[src/rtl/if_stage_q_pkg.sv]
// ============================================================================
// if_pkg : shared types and defaults for the queued instruction-fetch stage
// Revision: 1.0
// ============================================================================
`default_nettype none

package if_pkg;

    localparam int IF_ADDR_W     = 32;
    localparam int IF_INSTR_W    = 32;
    localparam int IF_PC_STEP    = 4;
    localparam int PC_ALIGN_BITS = $clog2(IF_PC_STEP);

    localparam logic [31:0] IF_RESET_VECTOR = 32'h0000_0000;

    typedef struct packed {
        logic [IF_ADDR_W-1:0]  pc;
        logic [IF_INSTR_W-1:0] instr;
    } fetch_entry_t;

    function automatic logic [31:0] sat_add32(input logic [31:0] a, input logic [31:0] b);
        logic [32:0] sum;
        sum = {1'b0, a} + {1'b0, b};
        return sum[32] ? 32'hFFFF_FFFF : sum[31:0];
    endfunction

endpackage

`default_nettype wire

[src/rtl/if_stage_q_if.sv]
// ============================================================================
// if_stage_q_if : instruction-memory read port and decode handshake bundle
// Revision: 1.0
// ============================================================================
`default_nettype none

interface if_stage_q_if #(
    parameter int ADDR_W  = 32,
    parameter int INSTR_W = 32
);
    logic [ADDR_W-1:0]  imem_addr;
    logic [INSTR_W-1:0] imem_rdata;
    logic               out_valid;
    logic               out_ready;
    logic [ADDR_W-1:0]  out_pc;
    logic [INSTR_W-1:0] out_instr;

    modport master (
        output imem_addr,
        input  imem_rdata,
        output out_valid,
        input  out_ready,
        output out_pc,
        output out_instr
    );

    modport slave (
        input  imem_addr,
        output imem_rdata,
        input  out_valid,
        output out_ready,
        input  out_pc,
        input  out_instr
    );
endinterface

`default_nettype wire

[src/rtl/if_stage_q_fetch_queue.sv]
// ============================================================================
// fetch_queue : generic DEPTH-entry FIFO with flush and same-cycle push/pop
// Revision: 1.0
// ============================================================================
`default_nettype none

module fetch_queue #(
    parameter int WIDTH = 64,
    parameter int DEPTH = 2,
    localparam int PTR_W = $clog2(DEPTH),
    localparam int CNT_W = PTR_W + 1
) (
    input  wire logic             clk,
    input  wire logic             rst,
    input  wire logic             push_i,
    input  wire logic             pop_i,
    input  wire logic             flush_i,
    input  wire logic [WIDTH-1:0] data_i,
    output logic      [CNT_W-1:0] count_o,
    output logic      [WIDTH-1:0] head_o
);

    logic [WIDTH-1:0] mem_q [DEPTH];
    logic [PTR_W-1:0] wr_ptr_q, wr_ptr_d;
    logic [PTR_W-1:0] rd_ptr_q, rd_ptr_d;
    logic [CNT_W-1:0] count_q, count_d;
    logic             w_pop;
    logic             w_push;

    assign w_pop  = pop_i & (count_q != '0);
    assign w_push = push_i & ((count_q != CNT_W'(DEPTH)) | w_pop);

    always_comb begin
        wr_ptr_d = wr_ptr_q;
        rd_ptr_d = rd_ptr_q;
        count_d  = count_q;
        if (flush_i) begin
            wr_ptr_d = '0;
            rd_ptr_d = '0;
            count_d  = '0;
        end else begin
            if (w_push) wr_ptr_d = wr_ptr_q + 1'b1;
            if (w_pop)  rd_ptr_d = rd_ptr_q + 1'b1;
            count_d = count_q + CNT_W'(w_push) - CNT_W'(w_pop);
        end
    end

    // Storage is reset too so the head reads as zero straight out of reset.
    always_ff @(posedge clk or negedge rst) begin
        if (!rst) begin
            for (int i = 0; i < DEPTH; i++) mem_q[i] <= '0;
            wr_ptr_q <= '0;
            rd_ptr_q <= '0;
            count_q  <= '0;
        end else begin
            if (w_push && !flush_i) mem_q[wr_ptr_q] <= data_i;
            wr_ptr_q <= wr_ptr_d;
            rd_ptr_q <= rd_ptr_d;
            count_q  <= count_d;
        end
    end

    assign count_o = count_q;
    assign head_o  = mem_q[rd_ptr_q];

endmodule

`default_nettype wire

[src/rtl/if_stage_q.sv]
// ============================================================================
// if_stage_q : PC register, fetch control and fetch queue toward decode.
// Optional perf counters enabled by defining IF_STAGE_Q_PERF_EN. Revision: 1.0
// ============================================================================
`default_nettype none

module if_stage_q
    import if_pkg::*;
#(
    parameter int               ADDR_W       = IF_ADDR_W,
    parameter int               INSTR_W      = IF_INSTR_W,
    parameter int               DEPTH        = 2,
    parameter int               PC_STEP      = IF_PC_STEP,
    parameter logic [ADDR_W-1:0] RESET_VECTOR = ADDR_W'(IF_RESET_VECTOR)
) (
    input  wire logic                    clk,
    input  wire logic                    rst,
    input  wire logic                    fetch_hold,
    input  wire logic                    redirect_valid,
    input  wire logic [ADDR_W-1:0]       redirect_target,
    if_stage_q_if.master                 bus,
`ifdef IF_STAGE_Q_PERF_EN
    output logic      [31:0]             perf_fetched,
    output logic      [31:0]             perf_flushed,
`endif
    output logic      [$clog2(DEPTH):0]  q_count
);

    localparam int                CNT_W      = $clog2(DEPTH) + 1;
    localparam logic [ADDR_W-1:0] ALIGN_MASK = ~(ADDR_W'(PC_STEP - 1));

    logic [ADDR_W-1:0]         pc_q, pc_d;
    logic [CNT_W-1:0]          w_count;
    logic [ADDR_W+INSTR_W-1:0] w_head;
    logic                      w_pop;
    logic                      w_can_push;
    logic                      w_push;

    assign w_pop      = bus.out_valid & bus.out_ready;
    assign w_can_push = (w_count < CNT_W'(DEPTH)) | w_pop;
    assign w_push     = w_can_push & ~fetch_hold & ~redirect_valid;

    always_comb begin
        pc_d = pc_q;
        if (redirect_valid) begin
            pc_d = redirect_target & ALIGN_MASK;
        end else if (w_push) begin
            pc_d = pc_q + ADDR_W'(PC_STEP);
        end
    end

    always_ff @(posedge clk or negedge rst) begin
        if (!rst) pc_q <= RESET_VECTOR;
        else      pc_q <= pc_d;
    end

    fetch_queue #(
        .WIDTH (ADDR_W + INSTR_W),
        .DEPTH (DEPTH)
    ) u_queue (
        .clk     (clk),
        .rst     (rst),
        .push_i  (w_push),
        .pop_i   (w_pop),
        .flush_i (redirect_valid),
        .data_i  ({pc_q, bus.imem_rdata}),
        .count_o (w_count),
        .head_o  (w_head)
    );

    // out_valid derives only from the registered occupancy, never from inputs.
    assign bus.imem_addr = pc_q;
    assign bus.out_valid = (w_count != '0);
    assign bus.out_pc    = w_head[ADDR_W+INSTR_W-1:INSTR_W];
    assign bus.out_instr = w_head[INSTR_W-1:0];
    assign q_count       = w_count;

`ifdef IF_STAGE_Q_PERF_EN
    logic [31:0] fetched_q, fetched_d;
    logic [31:0] flushed_q, flushed_d;

    // Entries discarded by a redirect exclude the one handed off the same cycle.
    always_comb begin
        fetched_d = fetched_q;
        flushed_d = flushed_q;
        if (w_push) fetched_d = sat_add32(fetched_q, 32'd1);
        if (redirect_valid) flushed_d = sat_add32(flushed_q, 32'(w_count) - 32'(w_pop));
    end

    always_ff @(posedge clk or negedge rst) begin
        if (!rst) begin
            fetched_q <= '0;
            flushed_q <= '0;
        end else begin
            fetched_q <= fetched_d;
            flushed_q <= flushed_d;
        end
    end

    assign perf_fetched = fetched_q;
    assign perf_flushed = flushed_q;
`endif

endmodule

`default_nettype wire
[src/flat_wrapper.sv]
// flat-port wrapper written by rule: the top's interface ports become plain ports
module if_stage_q_flat import if_pkg::*;
#(
    parameter int               ADDR_W       = IF_ADDR_W,
    parameter int               INSTR_W      = IF_INSTR_W,
    parameter int               DEPTH        = 2,
    parameter int               PC_STEP      = IF_PC_STEP,
    parameter logic [ADDR_W-1:0] RESET_VECTOR = ADDR_W'(IF_RESET_VECTOR)
)
  (clk, rst, fetch_hold, redirect_valid, redirect_target, q_count, bus_imem_addr, bus_imem_rdata, bus_out_valid, bus_out_ready, bus_out_pc, bus_out_instr);
  if_stage_q_if #(.ADDR_W(ADDR_W), .INSTR_W(INSTR_W)) bus_i ();
  input  wire logic clk;
  input  wire logic rst;
  input  wire logic fetch_hold;
  input  wire logic redirect_valid;
  input  wire logic [ADDR_W-1:0] redirect_target;
  output logic      [$clog2(DEPTH):0] q_count;
  output wire logic [$bits(bus_i.imem_addr)-1:0] bus_imem_addr;
  input wire logic [$bits(bus_i.imem_rdata)-1:0] bus_imem_rdata;
  output wire logic [$bits(bus_i.out_valid)-1:0] bus_out_valid;
  input wire logic [$bits(bus_i.out_ready)-1:0] bus_out_ready;
  output wire logic [$bits(bus_i.out_pc)-1:0] bus_out_pc;
  output wire logic [$bits(bus_i.out_instr)-1:0] bus_out_instr;
  assign bus_imem_addr = bus_i.imem_addr;
  assign bus_i.imem_rdata = bus_imem_rdata;
  assign bus_out_valid = bus_i.out_valid;
  assign bus_i.out_ready = bus_out_ready;
  assign bus_out_pc = bus_i.out_pc;
  assign bus_out_instr = bus_i.out_instr;
  if_stage_q #(.ADDR_W(ADDR_W), .INSTR_W(INSTR_W), .DEPTH(DEPTH), .PC_STEP(PC_STEP), .RESET_VECTOR(RESET_VECTOR)) u_core (.clk(clk), .rst(rst), .fetch_hold(fetch_hold), .redirect_valid(redirect_valid), .redirect_target(redirect_target), .bus(bus_i), .q_count(q_count));
endmodule
[config.mk]
export PLATFORM = asap7
export DESIGN_NAME = if_stage_q_flat
export DESIGN_NICKNAME = d
export VERILOG_FILES = /design/src/rtl/if_stage_q_pkg.sv /design/src/rtl/if_stage_q_if.sv /design/src/rtl/if_stage_q_fetch_queue.sv /design/src/rtl/if_stage_q.sv /design/src/flat_wrapper.sv
export SDC_FILE = /design/constraint.sdc
export NUM_CORES = 1
export LEC_CHECK = 0
export ABC_AREA = 1
export BUFFER_PORTS_ARGS = -buffer_cell BUFx2_ASAP7_75t_R
export CORE_MARGIN = 1.5
export CORE_UTILIZATION = 28
export CORNER = TC
export CTS_BUF_LIST = BUFx4_ASAP7_75t_R BUFx8_ASAP7_75t_R
export CTS_CLUSTER_SIZE = 25
export DETAILED_ROUTE_END_ITERATION = 7
export MAX_ROUTING_LAYER = M5
export PLACE_DENSITY_LB_ADDON = 0.1
export SYNTH_ARGS = -nofsm -noshare
export SYNTH_HDL_FRONTEND = slang
export SYNTH_SLANG_ARGS = --single-unit
[constraint.sdc]
# times in ps, capacitances in fF
create_clock -name clk -period 319 [get_ports clk]
set_input_delay 15.95 -clock clk [delete_from_list [all_inputs] [get_ports clk]]
set_output_delay 15.95 -clock clk [all_outputs]
set_load 1 [all_outputs]
[asap7_excerpts/config.mk]
# From asap7/config.mk (excerpt)
# The design's config.mk overrides what is set with ?=.
export DONT_USE_CELLS          = *x1p*_ASAP7* *xp*_ASAP7*
export DONT_USE_CELLS          += SDF* ICG*
export MIN_ROUTING_LAYER       ?= M2
export MIN_CLK_ROUTING_LAYER   ?= M4
export MAX_ROUTING_LAYER       ?= M7
[asap7_excerpts/tech.lef]
# From asap7/lef/asap7_tech_1x_201209.lef (excerpt)
LAYER M1
  TYPE ROUTING ;
  DIRECTION VERTICAL ;
  PITCH 0.036 ;
  WIDTH 0.018 ;
END M1
LAYER M2
  TYPE ROUTING ;
  DIRECTION HORIZONTAL ;
  WIDTH 0.018 ;
  PITCH 0.045 0.036 ;
END M2
LAYER M3
  TYPE ROUTING ;
  DIRECTION VERTICAL ;
  PITCH 0.036 ;
  WIDTH 0.018 ;
END M3
LAYER M4
  TYPE ROUTING ;
  DIRECTION HORIZONTAL ;
  PITCH 0.048 ;
  WIDTH 0.024 ;
END M4
LAYER M5
  TYPE ROUTING ;
  DIRECTION VERTICAL ;
  PITCH 0.048 ;
  WIDTH 0.024 ;
END M5
LAYER M6
  TYPE ROUTING ;
  DIRECTION HORIZONTAL ;
  PITCH 0.064 ;
  WIDTH 0.032 ;
END M6
LAYER M7
  TYPE ROUTING ;
  DIRECTION VERTICAL ;
  PITCH 0.064 ;
  WIDTH 0.032 ;
  TYPE ROUTING ;
  DIRECTION VERTICAL ;
END M7
# From asap7/lef/asap7sc7p5t_28_R_1x_220121a.lef (excerpt)
SITE asap7sc7p5t
  CLASS CORE ;
  SIZE 0.054 BY 0.270 ;
END asap7sc7p5t
[asap7_excerpts/setRC.tcl]
# From asap7/setRC.tcl (excerpt)
# kohm/um and fF/um, for estimates until the routed wires are extracted.
set_layer_rc -layer M2 -resistance 4.62311E-02 -capacitance 1.84542E-01
set_layer_rc -layer M3 -resistance 3.63251E-02 -capacitance 1.53955E-01
set_layer_rc -layer M4 -resistance 2.03083E-02 -capacitance 1.89434E-01
set_layer_rc -layer M5 -resistance 1.93005E-02 -capacitance 1.71593E-01
set_layer_rc -layer M6 -resistance 1.18619E-02 -capacitance 1.76146E-01
set_layer_rc -layer M7 -resistance 1.25311E-02 -capacitance 1.47030E-01
set_wire_rc -signal -resistance 3.23151E-02 -capacitance 1.73323E-01
set_wire_rc -clock -resistance 5.13971E-02 -capacitance 1.44549E-01
[asap7_excerpts/cells.lib]
/* Parts of the Liberty data used for synthesis and timing (excerpt, values as in the source). It
   holds, for a selection of cell families, the type with the most instances after synthesis of run
   1. Some cells of the worst setup path after layout of run 1 are included. Some of that path's
   arcs have their delay table, with only the index points near the path's slews and loads. Where
   several tables fit an arc's edges, the slowest sets its delay; tables that set no delay on this
   path are left out. Further tables are examples, with their first few index points only. Units and
   nominal conditions, the same in each file, are given once. Everything else is left out. */
/* asap7/lib/NLDM/asap7sc7p5t_AO_RVT_TT_nldm_211120.lib.gz */
library (asap7sc7p5t_AO_RVT_TT_nldm_211120) {
  delay_model : table_lookup;
  capacitive_load_unit (1,ff);
  leakage_power_unit : "1pW";
  time_unit : "1ps";
  voltage_unit : "1V";
  nom_temperature : 25;
  nom_voltage : 0.7;
  operating_conditions (PVT_0P7V_25C) {
    process : 1;
    temperature : 25;
    voltage : 0.7;
  }
  cell (AO21x1_ASAP7_75t_R) {
    area : 0.08748;
    leakage_power () {
      value : 121.333;
    }
    pin (Y) {
      direction : output;
      function : "(A1 * A2) + (B)";
      max_capacitance : 46.08;
    }
    pin (A1) {
      direction : input;
      capacitance : 0.556025;
    }
    pin (A2) {
      direction : input;
      capacitance : 0.57002;
    }
    pin (B) {
      direction : input;
      capacitance : 0.570737;
    }
  }
}
/* asap7/lib/NLDM/asap7sc7p5t_INVBUF_RVT_TT_nldm_220122.lib.gz */
library (asap7sc7p5t_INVBUF_RVT_TT_nldm_211120) {
  lu_table_template (delay_template_7x7_x1) {
    variable_1 : input_net_transition;
    variable_2 : total_output_net_capacitance;
  }
  cell (BUFx2_ASAP7_75t_R) {
    area : 0.0729;
    pin (Y) {
      direction : output;
      function : "A";
      max_capacitance : 92.16;
      timing () {
        related_pin : "A";
        timing_sense : positive_unate;
        timing_type : combinational;
        cell_rise (delay_template_7x7_x1) {
          index_1 ("20, 40");
          index_2 ("1.44, 2.88");
          values ( \
            "22.2077, 25.515", \
            "27.6291, 31.04" \
          );
        }
      }
    }
    pin (A) {
      direction : input;
      capacitance : 0.534279;
    }
  }
}
/* asap7/lib/NLDM/asap7sc7p5t_OA_RVT_TT_nldm_211120.lib.gz */
library (asap7sc7p5t_OA_RVT_TT_nldm_211120) {
  lu_table_template (delay_template_7x7_x1) {
    variable_1 : input_net_transition;
    variable_2 : total_output_net_capacitance;
  }
  cell (OAI21x1_ASAP7_75t_R) {
    area : 0.11664;
    pin (Y) {
      direction : output;
      function : "(!A1 * !A2) + (!B)";
      max_capacitance : 46.08;
      timing () {
        related_pin : "A2";
        timing_sense : negative_unate;
        timing_type : combinational;
        cell_rise (delay_template_7x7_x1) {
          index_1 ("10, 20");
          index_2 ("0.72, 1.44");
          values ( \
            "11.6909, 14.5349", \
            "14.1583, 17.2087" \
          );
        }
      }
    }
    pin (A1) {
      direction : input;
      capacitance : 1.1124;
    }
    pin (A2) {
      direction : input;
      capacitance : 0.952497;
    }
    pin (B) {
      direction : input;
      capacitance : 1.25069;
    }
  }
}
/* asap7/lib/NLDM/asap7sc7p5t_SEQ_RVT_TT_nldm_220123.lib */
library (asap7sc7p5t_SEQ_RVT_TT_nldm_220123) {
  power_lut_template (passive_power_template_7x1) {
    variable_1 : input_transition_time;
  }
  cell (DFFASRHQNx1_ASAP7_75t_R) {
    area : 0.37908;
    leakage_power () {
      value : 288.555;
    }
    pin (QN) {
      direction : output;
      function : "IQN";
      max_capacitance : 46.08;
    }
    pin (CLK) {
      direction : input;
      capacitance : 0.462899;
      internal_power () {
        when : "(!D * !RESETN * !SETN * !QN)";
        rise_power (passive_power_template_7x1) {
          index_1 ("5, 10");
          values ( \
            "0.267014, 0.264108" \
          );
        }
      }
    }
    pin (D) {
      direction : input;
      capacitance : 0.561679;
    }
    pin (RESETN) {
      direction : input;
      capacitance : 0.73979;
    }
    pin (SETN) {
      direction : input;
      capacitance : 1.07945;
    }
    ff (IQN,IQNN) {
      clear : "!SETN";
      clocked_on : "CLK";
      next_state : "!D";
      preset : "!RESETN";
    }
  }
}
/* asap7/lib/NLDM/asap7sc7p5t_SIMPLE_RVT_TT_nldm_211120.lib.gz */
library (asap7sc7p5t_SIMPLE_RVT_TT_nldm_211120) {
  lu_table_template (delay_template_7x7_x1) {
    variable_1 : input_net_transition;
    variable_2 : total_output_net_capacitance;
  }
  cell (AND2x2_ASAP7_75t_R) {
    area : 0.08748;
    leakage_power () {
      value : 149.786;
    }
    pin (Y) {
      direction : output;
      function : "(A * B)";
      max_capacitance : 92.16;
    }
    pin (A) {
      direction : input;
      capacitance : 0.483326;
    }
    pin (B) {
      direction : input;
      capacitance : 0.526322;
    }
  }
  cell (NAND2x1_ASAP7_75t_R) {
    area : 0.08748;
    leakage_power () {
      value : 91.2355;
    }
    pin (Y) {
      direction : output;
      function : "(!A) + (!B)";
      max_capacitance : 46.08;
      timing () {
        related_pin : "B";
        timing_sense : negative_unate;
        timing_type : combinational;
        cell_rise (delay_template_7x7_x1) {
          index_1 ("10, 20, 40, 80");
          index_2 ("0.72, 1.44, 2.88");
          values ( \
            "10.162, 13.1686, 19.0423", \
            "13.3084, 16.7799, 22.6515", \
            "17.7759, 22.5123, 29.8862", \
            "24.1527, 30.6965, 40.686" \
          );
        }
      }
    }
    pin (A) {
      direction : input;
      capacitance : 0.990183;
    }
    pin (B) {
      direction : input;
      capacitance : 0.990331;
    }
  }
  cell (NOR2x1_ASAP7_75t_R) {
    area : 0.08748;
    leakage_power () {
      value : 82.0628;
    }
    pin (Y) {
      direction : output;
      function : "(!A * !B)";
      max_capacitance : 46.08;
      timing () {
        related_pin : "A";
        timing_sense : negative_unate;
        timing_type : combinational;
        cell_fall (delay_template_7x7_x1) {
          index_1 ("10, 20, 40, 80");
          index_2 ("0.72, 1.44, 2.88");
          values ( \
            "10.4794, 12.9493, 17.715", \
            "13.661, 16.4268, 21.2972", \
            "18.1092, 21.9899, 28.065", \
            "24.4864, 29.4085, 37.7984" \
          );
        }
      }
    }
    pin (A) {
      direction : input;
      capacitance : 1.00136;
    }
    pin (B) {
      direction : input;
      capacitance : 1.01718;
    }
  }
  cell (XOR2x2_ASAP7_75t_R) {
    area : 0.16038;
    pin (Y) {
      direction : output;
      function : "(A * !B) + (!A * B)";
      max_capacitance : 92.16;
      timing () {
        related_pin : "A";
        timing_sense : positive_unate;
        timing_type : combinational;
        when : "!B";
        cell_fall (delay_template_7x7_x1) {
          index_1 ("20, 40");
          index_2 ("1.44, 2.88");
          values ( \
            "30.7629, 34.3756", \
            "37.2892, 40.904" \
          );
        }
      }
    }
    pin (A) {
      direction : input;
      capacitance : 0.920837;
    }
    pin (B) {
      direction : input;
      capacitance : 0.972031;
    }
  }
}
### Cells and area after synthesis of run 1, for the excerpt's cell types

Instances and area
* NOR2x1: number 166, area 14.522 sq um
* DFFASRHQNx1: number 158, area 59.895 sq um
* AO21x1: number 88, area 7.698 sq um
* AND2x2: number 69, area 6.036 sq um
* NAND2x1: number 55, area 4.811 sq um
* OAI21x1: number 34, area 3.966 sq um
* BUFx2: number 22, area 1.604 sq um
* XOR2x2: number 13, area 2.085 sq um
* types not in the excerpt (21): number 240, area 25.369 sq um
* all cells: number 845, area 125.986 sq um

### Cell delays on the worst setup path of the routed design of run 1

Loads are pin plus wire capacitance. Wire resistance can move a delay away from a plain table lookup.

* path type: register -> register
* launch clock arrival: 81.4 ps

Arcs
* DFFASRHQNx1: pins CLK->QN, transitions rise->rise, input wire delay 0.0 ps, slew at the input 17.2 ps, fanout 5, load capacitance 5.52 fF, cell delay 81.8 ps, output arrival 163.2 ps
* NOR2x1: pins A->Y, transitions rise->fall, input wire delay 0.3 ps, slew at the input 62.9 ps, fanout 2, load capacitance 1.68 fF, cell delay 27.4 ps, output arrival 190.9 ps
* NAND2x1: pins B->Y, transitions fall->rise, input wire delay 0.1 ps, slew at the input 28.1 ps, fanout 1, load capacitance 1.05 fF, cell delay 16.9 ps, output arrival 208.0 ps
* NOR2x1: pins B->Y, transitions rise->fall, input wire delay 0.1 ps, slew at the input 18.7 ps, fanout 6, load capacitance 6.75 fF, cell delay 31.3 ps, output arrival 239.4 ps
* NAND2x1: pins B->Y, transitions fall->rise, input wire delay 1.2 ps, slew at the input 55.4 ps, fanout 2, load capacitance 2.31 fF, cell delay 30.7 ps, output arrival 271.3 ps
* NOR2x1: pins A->Y, transitions rise->fall, input wire delay 0.2 ps, slew at the input 34.9 ps, fanout 2, load capacitance 2.61 fF, cell delay 25.1 ps, output arrival 296.5 ps
* XOR2x2: pins A->Y, transitions fall->fall, input wire delay 0.4 ps, slew at the input 28.0 ps, fanout 1, load capacitance 1.09 fF, cell delay 32.5 ps, output arrival 329.4 ps
* OAI21x1: pins A2->Y, transitions fall->rise, input wire delay 0.1 ps, slew at the input 11.2 ps, fanout 1, load capacitance 0.68 fF, cell delay 11.8 ps, output arrival 341.3 ps
* BUFx2: pins A->Y, transitions rise->rise, input wire delay 0.1 ps, slew at the input 26.0 ps, fanout 1, load capacitance 0.60 fF, cell delay 21.9 ps, output arrival 363.3 ps

* arrival time: 363.3 ps
* required time: 382.0 ps
* path slack: 18.7 ps

==> results by group, run 1 <==
Status
  • Status: completed

Logic synthesis
  • Synth Cell Area: 126 um^2
  • Top area cells in the synthesized netlist: DFFASRHQNx1 (48%), NOR2x1 (12%), AO21x1 (6.1%)
  • Ys Warns: 1
  • Post-synthesis cell count: 845
  • Count leader, synth: NOR2x1
  • Synth cell types: 29
  • Number of synthesized register bits: 158
  • FFs w/ async S/R, synth: 1.00
  • Post-synth top area share: 0.475
  • Main flop type after synthesis: DFFASRHQNx1
  • Seq/Total Area, Yosys: 0.475
  • Biggest area consumer among synthesized cells: DFFASRHQNx1
  • Synth top cells by count: NOR2x1 (166), DFFASRHQNx1 (158), AO21x1 (88)
  • Syn Area/Cell: 0.149 um^2

Clock tree
  • Worst-case clock buffer depth: 2
  • Clk sinks: 158
  • CTS tree: done
  • Clock-pin slew on the worst setup and hold paths: 17 ps
  • H-tree depth: 4
  • Cts bufs inserted: 17
  • Clk root buf: BUFx4
  • Clk Latency, worst-skew pair: 82 ps

Detailed routing
  • Wirelength, routed: 3300 um
  • Drt via density: 5.97
  • TritonRoute pass-1 iters: 3
  • WL/cell: 2.09 um
  • ANT nets after route: 0
  • Initial DRC Count: 186
  • DR vias: 9447
  • # DRC: 0

Global routing
  • GRT Total Usage: 0.0902
  • Largest net degree at the start of global routing: 64
  • First-pass GRT wire length: 5100 um
  • Vias in the first global route: 9192
  • Grt total ovfl: 0

Min path
  • WHS Path Cells: 5
  • Hold Crit Endpoint: u_core.bus.imem_addr[2]$_DFFE_PN0P_
  • HP Class: in2reg
  • Hold path startpoint: redirect_target[2]

Placed design
  • Dpl hpwl: 2310 um
  • Post-placement setup slack: 27.9 ps
  • Dpl cell area: 147 um^2
  • GPL Wtd Cong: 0.566
  • # port buffers: 161

Critical path
  • Worst-path fanout max: 6
  • Data required, critical path: 382 ps
  • R2R Path End: u_core.bus.imem_addr[28]$_DFFE_PN0P_
  • Setup CP Type: reg2reg
  • Crit Reg-Reg Startpoint: u_core.bus.imem_addr[8]$_DFFE_PN0P_
  • Crit start category: flip-flop
  • Reg2Reg Setup Slack: 19 ps
  • Worst path arrival time: 363 ps
  • CP max stage cell: DFFASRHQNx1
  • Critical Path End Type: flip-flop
  • Worst reg2reg path depth: 8
  • CP Cell Sequence: NOR2x1 -> NAND2x1 -> NOR2x1 -> NAND2x1 -> NOR2x1 -> XOR2x2 -> OAI21x1 -> BUFx2
  • Worst path max stage delay: 82 ps
  • CP dominant cell by count: NOR2x1

STA
  • Worst slew margin: 0.431
  • Final hold vios: 0
  • Final period util: 0.941
  • Tmin final: 300 ps
  • Setup TNS: 0 ps
  • Worst Tran Pin Value: 182 ps
  • Maximum clock frequency: 3330 MHz
  • Final setup vio count: 0
  • Final Skew: 4.89 ps
  • RSZ-0062 raised after global routing: no
  • Post-route setup slack: 18.7 ps
  • Final number of max-transition violations: 0

Floorplanning
  • Die area: 586 um^2
  • # IOs: 168
  • Initial Util: 0.283
  • Core ar.: 446 um^2
  • Num rows: 78
  • Die Height: 24.2 um
  • Die Span X: 24.2 um

Final layout
  • Share of cells above drive strength 1: 0.436
  • Nets: 1485
  • Antenna diode count: 0
  • Area growth, synth to finish: 34.6%
  • Fill cell total of the finished layout: 2365
  • Final instance area: 170 um^2

Power and ir drop
  • Peak VDD IR: 0.00396 V
  • PD cells: 11500 nW/um^2
  • Lkg Pwr: 112 nW

Flow run
  • MaxCap Viol Count: 0
-- per-layer routing --
metal	wire length [um]	GRT usage	vias to the layer above	part of all wire
M4	179	0.0194	96	0.054
M2	1470	0.165	5293	0.44
M7	0	-	-	0
M5	110	0.0200	0	0.033
M1	-	-	3725	-
M6	0	-	0	0
M3	1550	0.134	333	0.47
-- layout by cell type, fill, tap and decap left out, drive strengths merged, types with 23 or more instances in the layout --
master       n
AO21       138
DFFASRHQN  158
NAND2       56
OAI21       34
AND2        71
AOI22       23
TIEHI      158
BUF        468
INV         56
NOR2       167
AOI21       66
-- flip-flops by register name, summed over array words and instances (netlist names) --
signal and cells:
u_core.u_queue.mem_q 124, u_core.u_queue.rd_ptr_q 1, u_core.bus.imem_addr 30, u_core.u_queue.wr_ptr_q 1, u_core.u_queue.count_o 2
-- per-stage QoR --
step / power (mW) / std cells / utilization / hold WS (ps)
5_1_grt: 2.05 / 1583 / 0.380 / 0.317
2_1_floorplan: 1.28 / 1005 / - / -5.21
3_5_place_dp: 1.45 / 1299 / 0.329 / 40.7
6_report: 1.96 / 1583 / 0.380 / 6.75
3_3_place_gp: 1.45 / 1299 / 0.329 / 40.5
4_1_cts: 1.98 / 1574 / 0.379 / 0.252
-- power by group --
| group | switching, mW | total [mW] | internal, mW |
|---|---|---|---|
| Sequential | 0.118 | 0.800 | 0.682 |
| Clock | 0.211 | 0.440 | 0.229 |
| Combinational | 0.317 | 0.718 | 0.401 |
| Total | 0.646 | 1.96 | 1.31 |
-- kinds of logic (layout without fill, tap and decap cells) --
kind of cell | count (synthesis) | after routing | share of synthesized area
and+or+nand+nor | 300 | 300 | 0.210
DFF | 158 | 158 | 0.475
xor gates and xnor gates | 13 | 13 | 0.0165
AOI/OAI and AO/OA | 270 | 270 | 0.231
other | 2 | 162 | 0.000694
buffers and inverters | 102 | 524 | 0.0667
-- worst max path at each step --
stage / from / end / slack, ps / depth (start not counted)
floorplan: u_core.bus.imem_addr[2]$_DFFE_PN0P_ / u_core.bus.imem_addr[30]$_DFFE_PN0P_ / 51 / 8
global placement: u_core.u_queue.count_o[1]$_DFF_PN0_ / u_core.bus.imem_addr[14]$_DFFE_PN0P_ / 28 / 6
detailed placement: u_core.bus.imem_addr[2]$_DFFE_PN0P_ / u_core.bus.imem_addr[30]$_DFFE_PN0P_ / 28 / 8
CTS: u_core.u_queue.rd_ptr_q$_DFFE_PN0P_ / bus_out_instr[0] / 4 / 4
global route: u_core.u_queue.rd_ptr_q$_DFFE_PN0P_ / bus_out_pc[10] / 2 / 5
finish: u_core.bus.imem_addr[8]$_DFFE_PN0P_ / u_core.bus.imem_addr[28]$_DFFE_PN0P_ / 19 / 8
-- worst max-delay path: cells and delay by family (launching register included) --
| family | cells | cell delay, ps |
|---|---|---|
| and+or+nand+nor | 5 | 131 |
| buffers and inverters | 1 | 22 |
| DFF | 1 | 82 |
| xor gates and xnor gates | 1 | 32 |
| AOI/OAI and AO/OA | 1 | 12 |
-- final cells by class --
class                      count  area [um^2]  area share
inverter                      49         2.29      0.0135
tie                          162         7.09      0.0418
tap                          156         4.55      0.0268
sequential                   158         59.9       0.353
timing repair buffer         445         34.0       0.200
multi-input combinational    583         57.6       0.340
clock buffer                  23         3.73      0.0220
clock inverter                 7        0.467     0.00275
-- what timing repair did --
item / CTS / global route
hold endpoints to repair: 135 / 7
setup buffers: 0 / 1
gates resized for setup: 3 / 4
hold buffers: 245 / 7
pin swaps: 0 / 0
endpoints found under the setup margin: 11 / 30
gates cloned: 0 / 1
(Power assumes the default switching activity.)
==> inputs of run 2 (changes only) <==
--- a/config.mk
+++ b/config.mk
@@ -5,7 +5,6 @@
 export SDC_FILE = /design/constraint.sdc
 export NUM_CORES = 1
 export LEC_CHECK = 0
-export ABC_AREA = 1
 export BUFFER_PORTS_ARGS = -buffer_cell BUFx2_ASAP7_75t_R
 export CORE_MARGIN = 1.5
 export CORE_UTILIZATION = 28
==> constraint.sdc (replaced) <==
# times in ps, capacitances in fF
create_clock -name clk -period 260 [get_ports clk]
set_input_delay 13 -clock clk [delete_from_list [all_inputs] [get_ports clk]]
set_output_delay 13 -clock clk [all_outputs]
set_load 1 [all_outputs]
==> run 2 against run 1 <==
Compared with the run above: the run now ends with setup timing unresolved; via count grew 12%; sequential share of layout area shrank 1.4 points; core utilization increased by 3.5 points; flip-flop and latch count unchanged; first-iteration DRC count is 13% higher; largest cell class unchanged.
==> results by group, run 2 <==
Status
  • Status: complete, but fails checks
  • Failing checks: setup timing

Logic synthesis
  • Count leader, synth: DFFASRHQNx1
  • Post-synth top area share: 0.497 (+0.0211)
  • Synth top cells by count: DFFASRHQNx1 (158), OA21x2 (128), INVx1 (107)
  • Biggest area consumer among synthesized cells: DFFASRHQNx1
  • Ys Warns: 1 (unchanged)
  • Post-synthesis cell count: 868 (+2.7%)
  • Synth Cell Area: 121 um^2 (-4.3%)
  • Main flop type after synthesis: DFFASRHQNx1
  • Syn Area/Cell: 0.139 um^2 (-6.8%)
  • Number of synthesized register bits: 158 (unchanged)
  • Seq/Total Area, Yosys: 0.497 (+0.0211)
  • Synth cell types: 28 (-3.4%)
  • Top area cells in the synthesized netlist: DFFASRHQNx1 (50%), OA21x2 (11%), AO21x1 (7.3%)
  • FFs w/ async S/R, synth: 1.00 (unchanged)

Final layout
  • Nets: 1559 (+5.0%)
  • Most common cell after layout, fill and taps aside: BUFx2
  • Antenna diode count: 0 (unchanged)
  • Max reg flops: 124 (unchanged)
  • Post-Layout Cell Count: 1654 (+4.5%)
  • Fill cell total of the finished layout: 2256 (-4.6%)
  • Area growth, synth to finish: 46.5%
  • Most frequent cells in the layout: BUFx2 (365), DFFASRHQNx1 (158), TIEHIx1 (158)
  • Share of cells above drive strength 1: 0.492 (+0.0561)
  • Most flops, register: u_core.u_queue.mem_q

Power and ir drop
  • Register share of total power: 0.398 (-0.011)
  • PD cells: 13700 nW/um^2 (+19%)
  • Combinational power share: 0.381 (+0.014)
  • Pint: 1.64 mW (+25%)
  • Lkg Pwr: 136 nW (+22%)
  • Clk pwr share: 0.221 (-0.004)
  • P_sw: 777 uW (+20%)
  • Peak VDD IR: 0.00406 V (+2.7%)
  • Sw Ratio: 0.321 (-0.00914)

STA
  • RSZ-0062 raised after global routing: yes
  • Final period util: 1.18 (+0.240)
  • Tmin final: 307 ps (+6.98 ps)
  • Worst Tran Pin Value: 170 ps (-12.1 ps)
  • Final Skew: 5.39 ps (+0.498 ps)
  • Post-route setup slack: -47.3 ps (-66.0 ps)
  • Setup TNS: -2424 ps (-2424 ps)
  • Maximum clock frequency: 3250 MHz (-2.3%)
  • Final setup vio count: 83 (+83)
  • Worst slew margin: 0.469 (+0.0377)
  • Final hold vios: 0 (unchanged)
  • Final number of max-transition violations: 0 (unchanged)

Clock tree
  • H-tree depth: 4 (unchanged)
  • CTS tree: done
  • Clk root buf: BUFx4
  • Clock-pin slew on the worst setup and hold paths: 18 ps (about the same)
  • Clk Latency, worst-skew pair: 84 ps (about the same)
  • Worst-case clock buffer depth: 2 (unchanged)
  • Clk sinks: 158 (unchanged)
  • Cts bufs inserted: 17 (unchanged)

Detailed routing
  • DR vias: 10544 (+12%)
  • Initial DRC Count: 210 (+13%)
  • Drt via density: 6.37 (+6.8%)
  • TritonRoute pass-1 iters: 4 (+1)
  • WL/cell: 2.26 um (+8.2%)
  • # DRC: 0 (unchanged)
  • ANT nets after route: 0 (unchanged)
  • Wirelength, routed: 3730 um (+13%)

Global routing
  • Grt total ovfl: 0 (unchanged)
  • GRT Total Usage: 0.105 (+0.0144)
  • Vias in the first global route: 9966 (+8.4%)
  • First-pass GRT wire length: 5600 um (+9.8%)
  • Largest net degree at the start of global routing: 48 (-25%)

Floorplanning
  • Core ar.: 426 um^2 (-4.6%)
  • Initial Util: 0.283 (+0.000868)
  • Num rows: 76 (-2.6%)
  • Die area: 564 um^2 (-3.7%)
  • Die Height: 23.8 um (-1.9%)
  • Die Span X: 23.8 um (-1.9%)
  • # IOs: 168 (unchanged)

Min path
  • HP Class: in2reg

Critical path
  • Setup CP Type: reg2reg
  • Worst path arrival time: 383 ps (+20 ps)
  • Worst-path fanout max: 4 (-2)
  • Critical Path End Type: flip-flop
  • Crit start category: flip-flop
  • Data required, critical path: 336 ps (-46 ps)

Placed design
  • # port buffers: 161 (unchanged)
  • GPL Wtd Cong: 0.602 (+6.4%)
  • Placed Instances: 1353 (+4.2%)
  • Post-placement setup slack: -59.7 ps (-87.6 ps)
  • Dpl hpwl: 2380 um (+3.1%)

Flow run
  • MaxCap Viol Count: 0 (unchanged)
-- run 2: cell families after synthesis --
family | synth area share
compound gates | 0.223
flops | 0.497
other cells | 0.000725
xor+xnor | 0.00266
simple gates | 0.200
buf+inv | 0.0775
-- run 2: path summary, 6_finish.rpt --
| path | start | end | slack, ps | cells after the start |
|---|---|---|---|---|
| max reg2reg | u_core.bus.imem_addr[4]$_DFFE_PN0P_ | u_core.bus.imem_addr[20]$_DFFE_PN0P_ | -47 | 6 |
| max | u_core.bus.imem_addr[4]$_DFFE_PN0P_ | u_core.bus.imem_addr[20]$_DFFE_PN0P_ | -47 | 6 |
| min in group asynchronous | rst | u_core.bus.imem_addr[25]$_DFFE_PN0P_ | 8 | 5 |
| max in group asynchronous | rst | u_core.u_queue.mem_q[18]$_DFFE_PN0P_ | 181 | 5 |
| min | redirect_target[7] | u_core.bus.imem_addr[7]$_DFFE_PN0P_ | 8 | 5 |
| min reg2reg | u_core.u_queue.mem_q[13]$_DFFE_PN0P_ | u_core.u_queue.mem_q[13]$_DFFE_PN0P_ | 70 | 2 |
-- run 2: metal layers --
metal,vias up,global-route usage,routed length [um]
M7,-,-,0
M6,0,-,0
M5,0,0.0203,117
M4,99,0.0267,268
M3,495,0.162,1790
M2,5968,0.184,1550
M1,3982,-,-
-- run 2: power by group through the flow --
stage                     sequential (mW)  combinational [mW]  clock, mW
after floorplan                     0.966               0.544          0
after global placement              0.968               0.789          0
after detailed placement            0.968               0.787          0
after CTS                           0.963               0.927      0.546
after global routing                0.971               0.977      0.570
final                               0.963               0.922      0.536
-- run 2: final cells by class --
| cell class | count | area, um^2 | share of cell area |
|---|---|---|---|
| clock inverters | 11 | 0.831 | 0.00470 |
| multi-input cells | 537 | 53.0 | 0.300 |
| repair buffers | 507 | 43.3 | 0.245 |
| flip-flops and latches | 158 | 59.9 | 0.339 |
| inverters | 107 | 4.83 | 0.0273 |
| clock buffers | 20 | 3.28 | 0.0186 |
| tie cells | 162 | 7.09 | 0.0401 |
| well taps | 152 | 4.43 | 0.0251 |
-- run 2: worst max-delay path, cell delays in order (launching register included) --
cell and delay (ps):
DFFASRHQNx1 62, OR5x1 56, OR5x1 61, BUFx3 30, OR3x1 36, AO32x1 32
AO21x1 22
-- run 2: through the flow --
step / instance area (um^2) / utilization / hold WS (ps) / power (mW)
CTS: 176 / 0.413 / 0.979 / 2.44
floorplan: 128 / - / -8.16 / 1.51
finish: 177 / 0.415 / 7.54 / 2.42
global placement: 147 / 0.346 / 33.9 / 1.76
detailed placement: 147 / 0.346 / 32.7 / 1.76
global route: 177 / 0.415 / 0.494 / 2.52
-- run 2: what timing repair did --
action / CTS / global route
setup buffers: 23 / 6
hold buffers: 228 / 2
cloned: 12 / 0
endpoints found under the hold margin: 176 / 2
endpoints found under the setup margin: 87 / 107
pin swaps: 26 / 20
gates resized for setup: 70 / 15
==> inputs of run 3 (changes only) <==
--- a/config.mk
+++ b/config.mk
@@ -16,4 +16,6 @@
 export PLACE_DENSITY_LB_ADDON = 0.1
 export SYNTH_ARGS = -nofsm -noshare
 export SYNTH_HDL_FRONTEND = slang
+export SYNTH_HIERARCHICAL = 1
+export SYNTH_MINIMUM_KEEP_SIZE = 0
 export SYNTH_SLANG_ARGS = --single-unit
==> run 3 against run 2 <==
Compared with the run above: the run still ends with setup timing unresolved; global-route usage grew 0.94 points; design area grew 8.0%; synthesized area grew 7.5%; critical path type unchanged; critical endpoint is now u_core/bus.imem_addr[20]$_DFFE_PN0P_; clock skew shrank 0.092 ps; maximum frequency grew 2.8%; worst setup slack gained 8.3 ps; non-clock buffer count shrank 42.
==> results by group, run 3 <==
STA
  • Worst slew margin: 0.328 (-0.141)
  • Tmin final: 299 ps (-8.25 ps)
  • RSZ-0062 raised after global routing: yes
  • Final number of max-transition violations: 0 (unchanged)
  • Final setup vio count: 222 (+170%)
  • Worst Tran Pin Value: 215 ps (+45.0 ps)
  • Post-route setup slack: -39.0 ps (+8.25 ps)
  • Fin Hold WS: 4.88 ps (-2.67 ps)
  • Final hold vios: 0 (unchanged)
  • Final Skew: 5.30 ps (-0.0921 ps)
  • Maximum clock frequency: 3340 MHz (+2.8%)
  • Final period util: 1.15 (-0.0317)

Clock tree
  • Clock-pin slew on the worst setup and hold paths: 18 ps (about the same)
  • Cts bufs inserted: 17 (unchanged)
  • H-tree depth: 4 (unchanged)
  • CTS tree: done
  • Clk root buf: BUFx8
  • Clk sinks: 162 (+2.5%)
  • Worst-case clock buffer depth: 2 (unchanged)
  • Clk Latency, worst-skew pair: 66 ps (-17 ps)

Global routing
  • Grt total ovfl: 0 (unchanged)
  • GRT Total Usage: 0.114 (+0.00943)
  • Vias in the first global route: 10306 (+3.4%)
  • First-pass GRT wire length: 6500 um (+16%)
  • Largest net degree at the start of global routing: 49 (+2.1%)

Logic synthesis
  • Synth cell types: 34 (+21%)
  • Ys Warns: 34 (+33)
  • Main flop type after synthesis: DFFASRHQNx1
  • Synth Cell Area: 130 um^2 (+7.5%)
  • Syn Area/Cell: 0.135 um^2 (-2.6%)
  • Post-synthesis cell count: 958 (+10%)
  • Seq/Total Area, Yosys: 0.474 (-0.0230)
  • Post-synthesis compound-gate area fraction: 0.206 (-0.0172)
  • Post-synthesis adder-cell area fraction: 0 (unchanged)
  • Top area cells in the synthesized netlist: DFFASRHQNx1 (47%), OA21x2 (11%), OR4x1 (6.8%)
  • Biggest area consumer among synthesized cells: DFFASRHQNx1
  • Post-synthesis simple-gate area fraction: 0.203 (+0.00335)
  • Combinational family with the most area after synthesis: compound AO/OA/AOI/OAI gates
  • Number of synthesized register bits: 162 (+2.5%)
  • Xor/xnor cell area share of the yosys netlist: 0.0114 (+0.00870)
  • Post-synth top area share: 0.474 (-0.0230)
  • FFs w/ async S/R, synth: 1.00 (unchanged)
  • Count leader, synth: INVx1
  • Synth top cells by count: INVx1 (164), DFFASRHQNx1 (162), OA21x2 (134)

Floorplanning
  • Die Height: 24.5 um (+3.2%)
  • Initial Util: 0.283 (-0.000574)
  • Num rows: 79 (+3.9%)
  • # IOs: 168 (unchanged)
  • Core ar.: 458 um^2 (+7.7%)
  • Die area: 601 um^2 (+6.6%)
  • Die Span X: 24.5 um (+3.2%)

Critical path
  • Crit Reg-Reg Startpoint: u_core/bus.imem_addr[5]$_DFFE_PN0P_
  • Cell depth of the worst setup path: 5 (-1)
  • CP delay by family, top: simple AND/OR/NAND/NOR gates
  • Worst-path fanout max: 7 (+3)
  • Worst reg2reg path depth: 5 (-1)
  • R2R Path End: u_core/bus.imem_addr[20]$_DFFE_PN0P_
  • Reg2Reg Setup Slack: -39 ps (+8 ps)
  • Setup CP Type: reg2reg
  • CP Cell Sequence: OR5x1 -> OR4x2 -> OR4x1 -> AND2x2 -> AO22x2
  • CP max stage cell: DFFASRHQNx1
  • Critical Path End Type: flip-flop
  • Data required, critical path: 318 ps (-18 ps)
  • Worst path max stage delay: 62 ps (about the same)
  • Critical path endpoint: u_core/bus.imem_addr[20]$_DFFE_PN0P_
  • Worst path arrival time: 357 ps (-26 ps)
  • Buf/Inv on CP: 0 (-1)
  • Crit start category: flip-flop
  • Critical Path Start: u_core/bus.imem_addr[5]$_DFFE_PN0P_

Final layout
  • Max reg flops: 128 (+3.2%)
  • Area growth, synth to finish: 47.2%
  • Nets: 1600 (+2.6%)
  • Most frequent cells in the layout: BUFx2 (238), INVx1 (163), DFFASRHQNx1 (162), TIEHIx1 (162), BUFx3 (145)
  • Most common cell after layout, fill and taps aside: BUFx2
  • Post-Layout Cell Count: 1699 (+2.7%)
  • Most flops, register: u_core/u_queue/mem_q
  • Share of cells above drive strength 1: 0.490 (-0.00207)
  • Antenna diode count: 0 (unchanged)

Flow run
  • MaxCap Viol Count: 0 (unchanged)

Placed design
  • GPL Wtd Cong: 0.585 (-2.9%)
  • # port buffers: 163 (+1.2%)
  • Dpl hpwl: 2650 um (+11%)
  • Placed Instances: 1459 (+7.8%)

Power and ir drop
  • Total power draw: 2.45 mW (+1.3%)
  • Lkg Pwr: 164 nW (+21%)
  • PD cells: 12800 nW/um^2 (-6.2%)
  • Peak VDD IR: 0.00432 V (+6.3%)

Detailed routing
  • WL/cell: 2.65 um (+18%)
  • Drt via density: 6.62 (+3.9%)
  • TritonRoute pass-1 iters: 4 (unchanged)
  • # DRC: 0 (unchanged)
  • Initial DRC Count: 195 (-7.1%)
  • ANT nets after route: 0 (unchanged)
  • DR vias: 11250 (+6.7%)
  • Wirelength, routed: 4510 um (+21%)

Status
  • Status: complete, but fails checks
  • Failing checks: setup timing

Min path
  • HP Class: in2reg
[run 3: layer usage]
| layer | routed length (um) | vias up | global-route usage |
|---|---|---|---|
| M7 | 0 | - | - |
| M6 | 0 | 0 | - |
| M5 | 108 | 0 | 0.0208 |
| M4 | 287 | 105 | 0.0241 |
| M3 | 2180 | 548 | 0.172 |
| M2 | 1930 | 6430 | 0.211 |
| M1 | - | 4167 | - |
[run 3: where the power goes]
part / total [mW] / leakage, nW / internal (mW) / switching [mW]
Combinational: 0.932 / 131 / 0.534 / 0.398
Sequential: 0.992 / 28.0 / 0.883 / 0.109
Clock: 0.527 / 5.09 / 0.262 / 0.265
Total: 2.45 / 164 / 1.68 / 0.772
[run 3: what timing repair did]
action / CTS / global route
hold endpoints to repair: 137 / 0
setup endpoints to repair: 221 / 224
pin swaps: 170 / 75
hold buffers: 141 / 0
setup buffers: 33 / 15
gates cloned: 31 / 6
resized for setup: 209 / 81
[run 3: worst min path at each step]
stage,from,endpoint,slack [ps],depth (start not counted)
global route,redirect_target[25],u_core/bus.imem_addr[25]$_DFFE_PN0P_,0.9,4
floorplan,rst,u_core/bus.imem_addr[10]$_DFFE_PN0P_,-8,0
detailed placement,redirect_target[3],u_core/bus.imem_addr[3]$_DFFE_PN0P_,37,2
global placement,redirect_target[19],u_core/bus.imem_addr[19]$_DFFE_PN0P_,37,2
finish,redirect_target[25],u_core/bus.imem_addr[25]$_DFFE_PN0P_,5,4
CTS,redirect_target[25],u_core/bus.imem_addr[25]$_DFFE_PN0P_,0.008,4
[run 3: through the flow]
step | util | TNS (ps) | worst slack [ps] | area [um^2]
floorplan | - | -7865 | -63.0 | 138
global placement | 0.342 | -2528 | -40.6 | 157
detailed placement | 0.342 | -2879 | -41.9 | 157
CTS | 0.409 | -5033 | -40.1 | 188
global route | 0.416 | -6407 | -44.5 | 191
finish | 0.416 | -4341 | -39.0 | 191
[run 3: worst reg2reg max path, stage by stage (launching register included)]
cell and delay, ps:
DFFASRHQNx1 62, OR5x1 60, OR4x2 60, OR4x1 55, AND2x2 29, AO22x2 24
[run 3: layout make-up]
| class | count | area [um^2] |
|---|---|---|
| Clock buffer | 21 | 3.46 |
| Clock inverter | 8 | 0.481 |
| Fill cell | 2413 | 267 |
| Inverter | 166 | 7.36 |
| Multi-Input combinational cell | 551 | 58.4 |
| Sequential cell | 162 | 61.4 |
| Tap cell | 158 | 4.61 |
| Tie cell | 168 | 7.35 |
| Timing Repair Buffer | 465 | 47.8 |
[run 3: cell families after synthesis]
kind of cell,count (synthesis)
buffers and inverters,242
and+or+nand+nor,284
AOI/OAI and AO/OA,258
xor gates and xnor gates,9
DFF,162
other,3
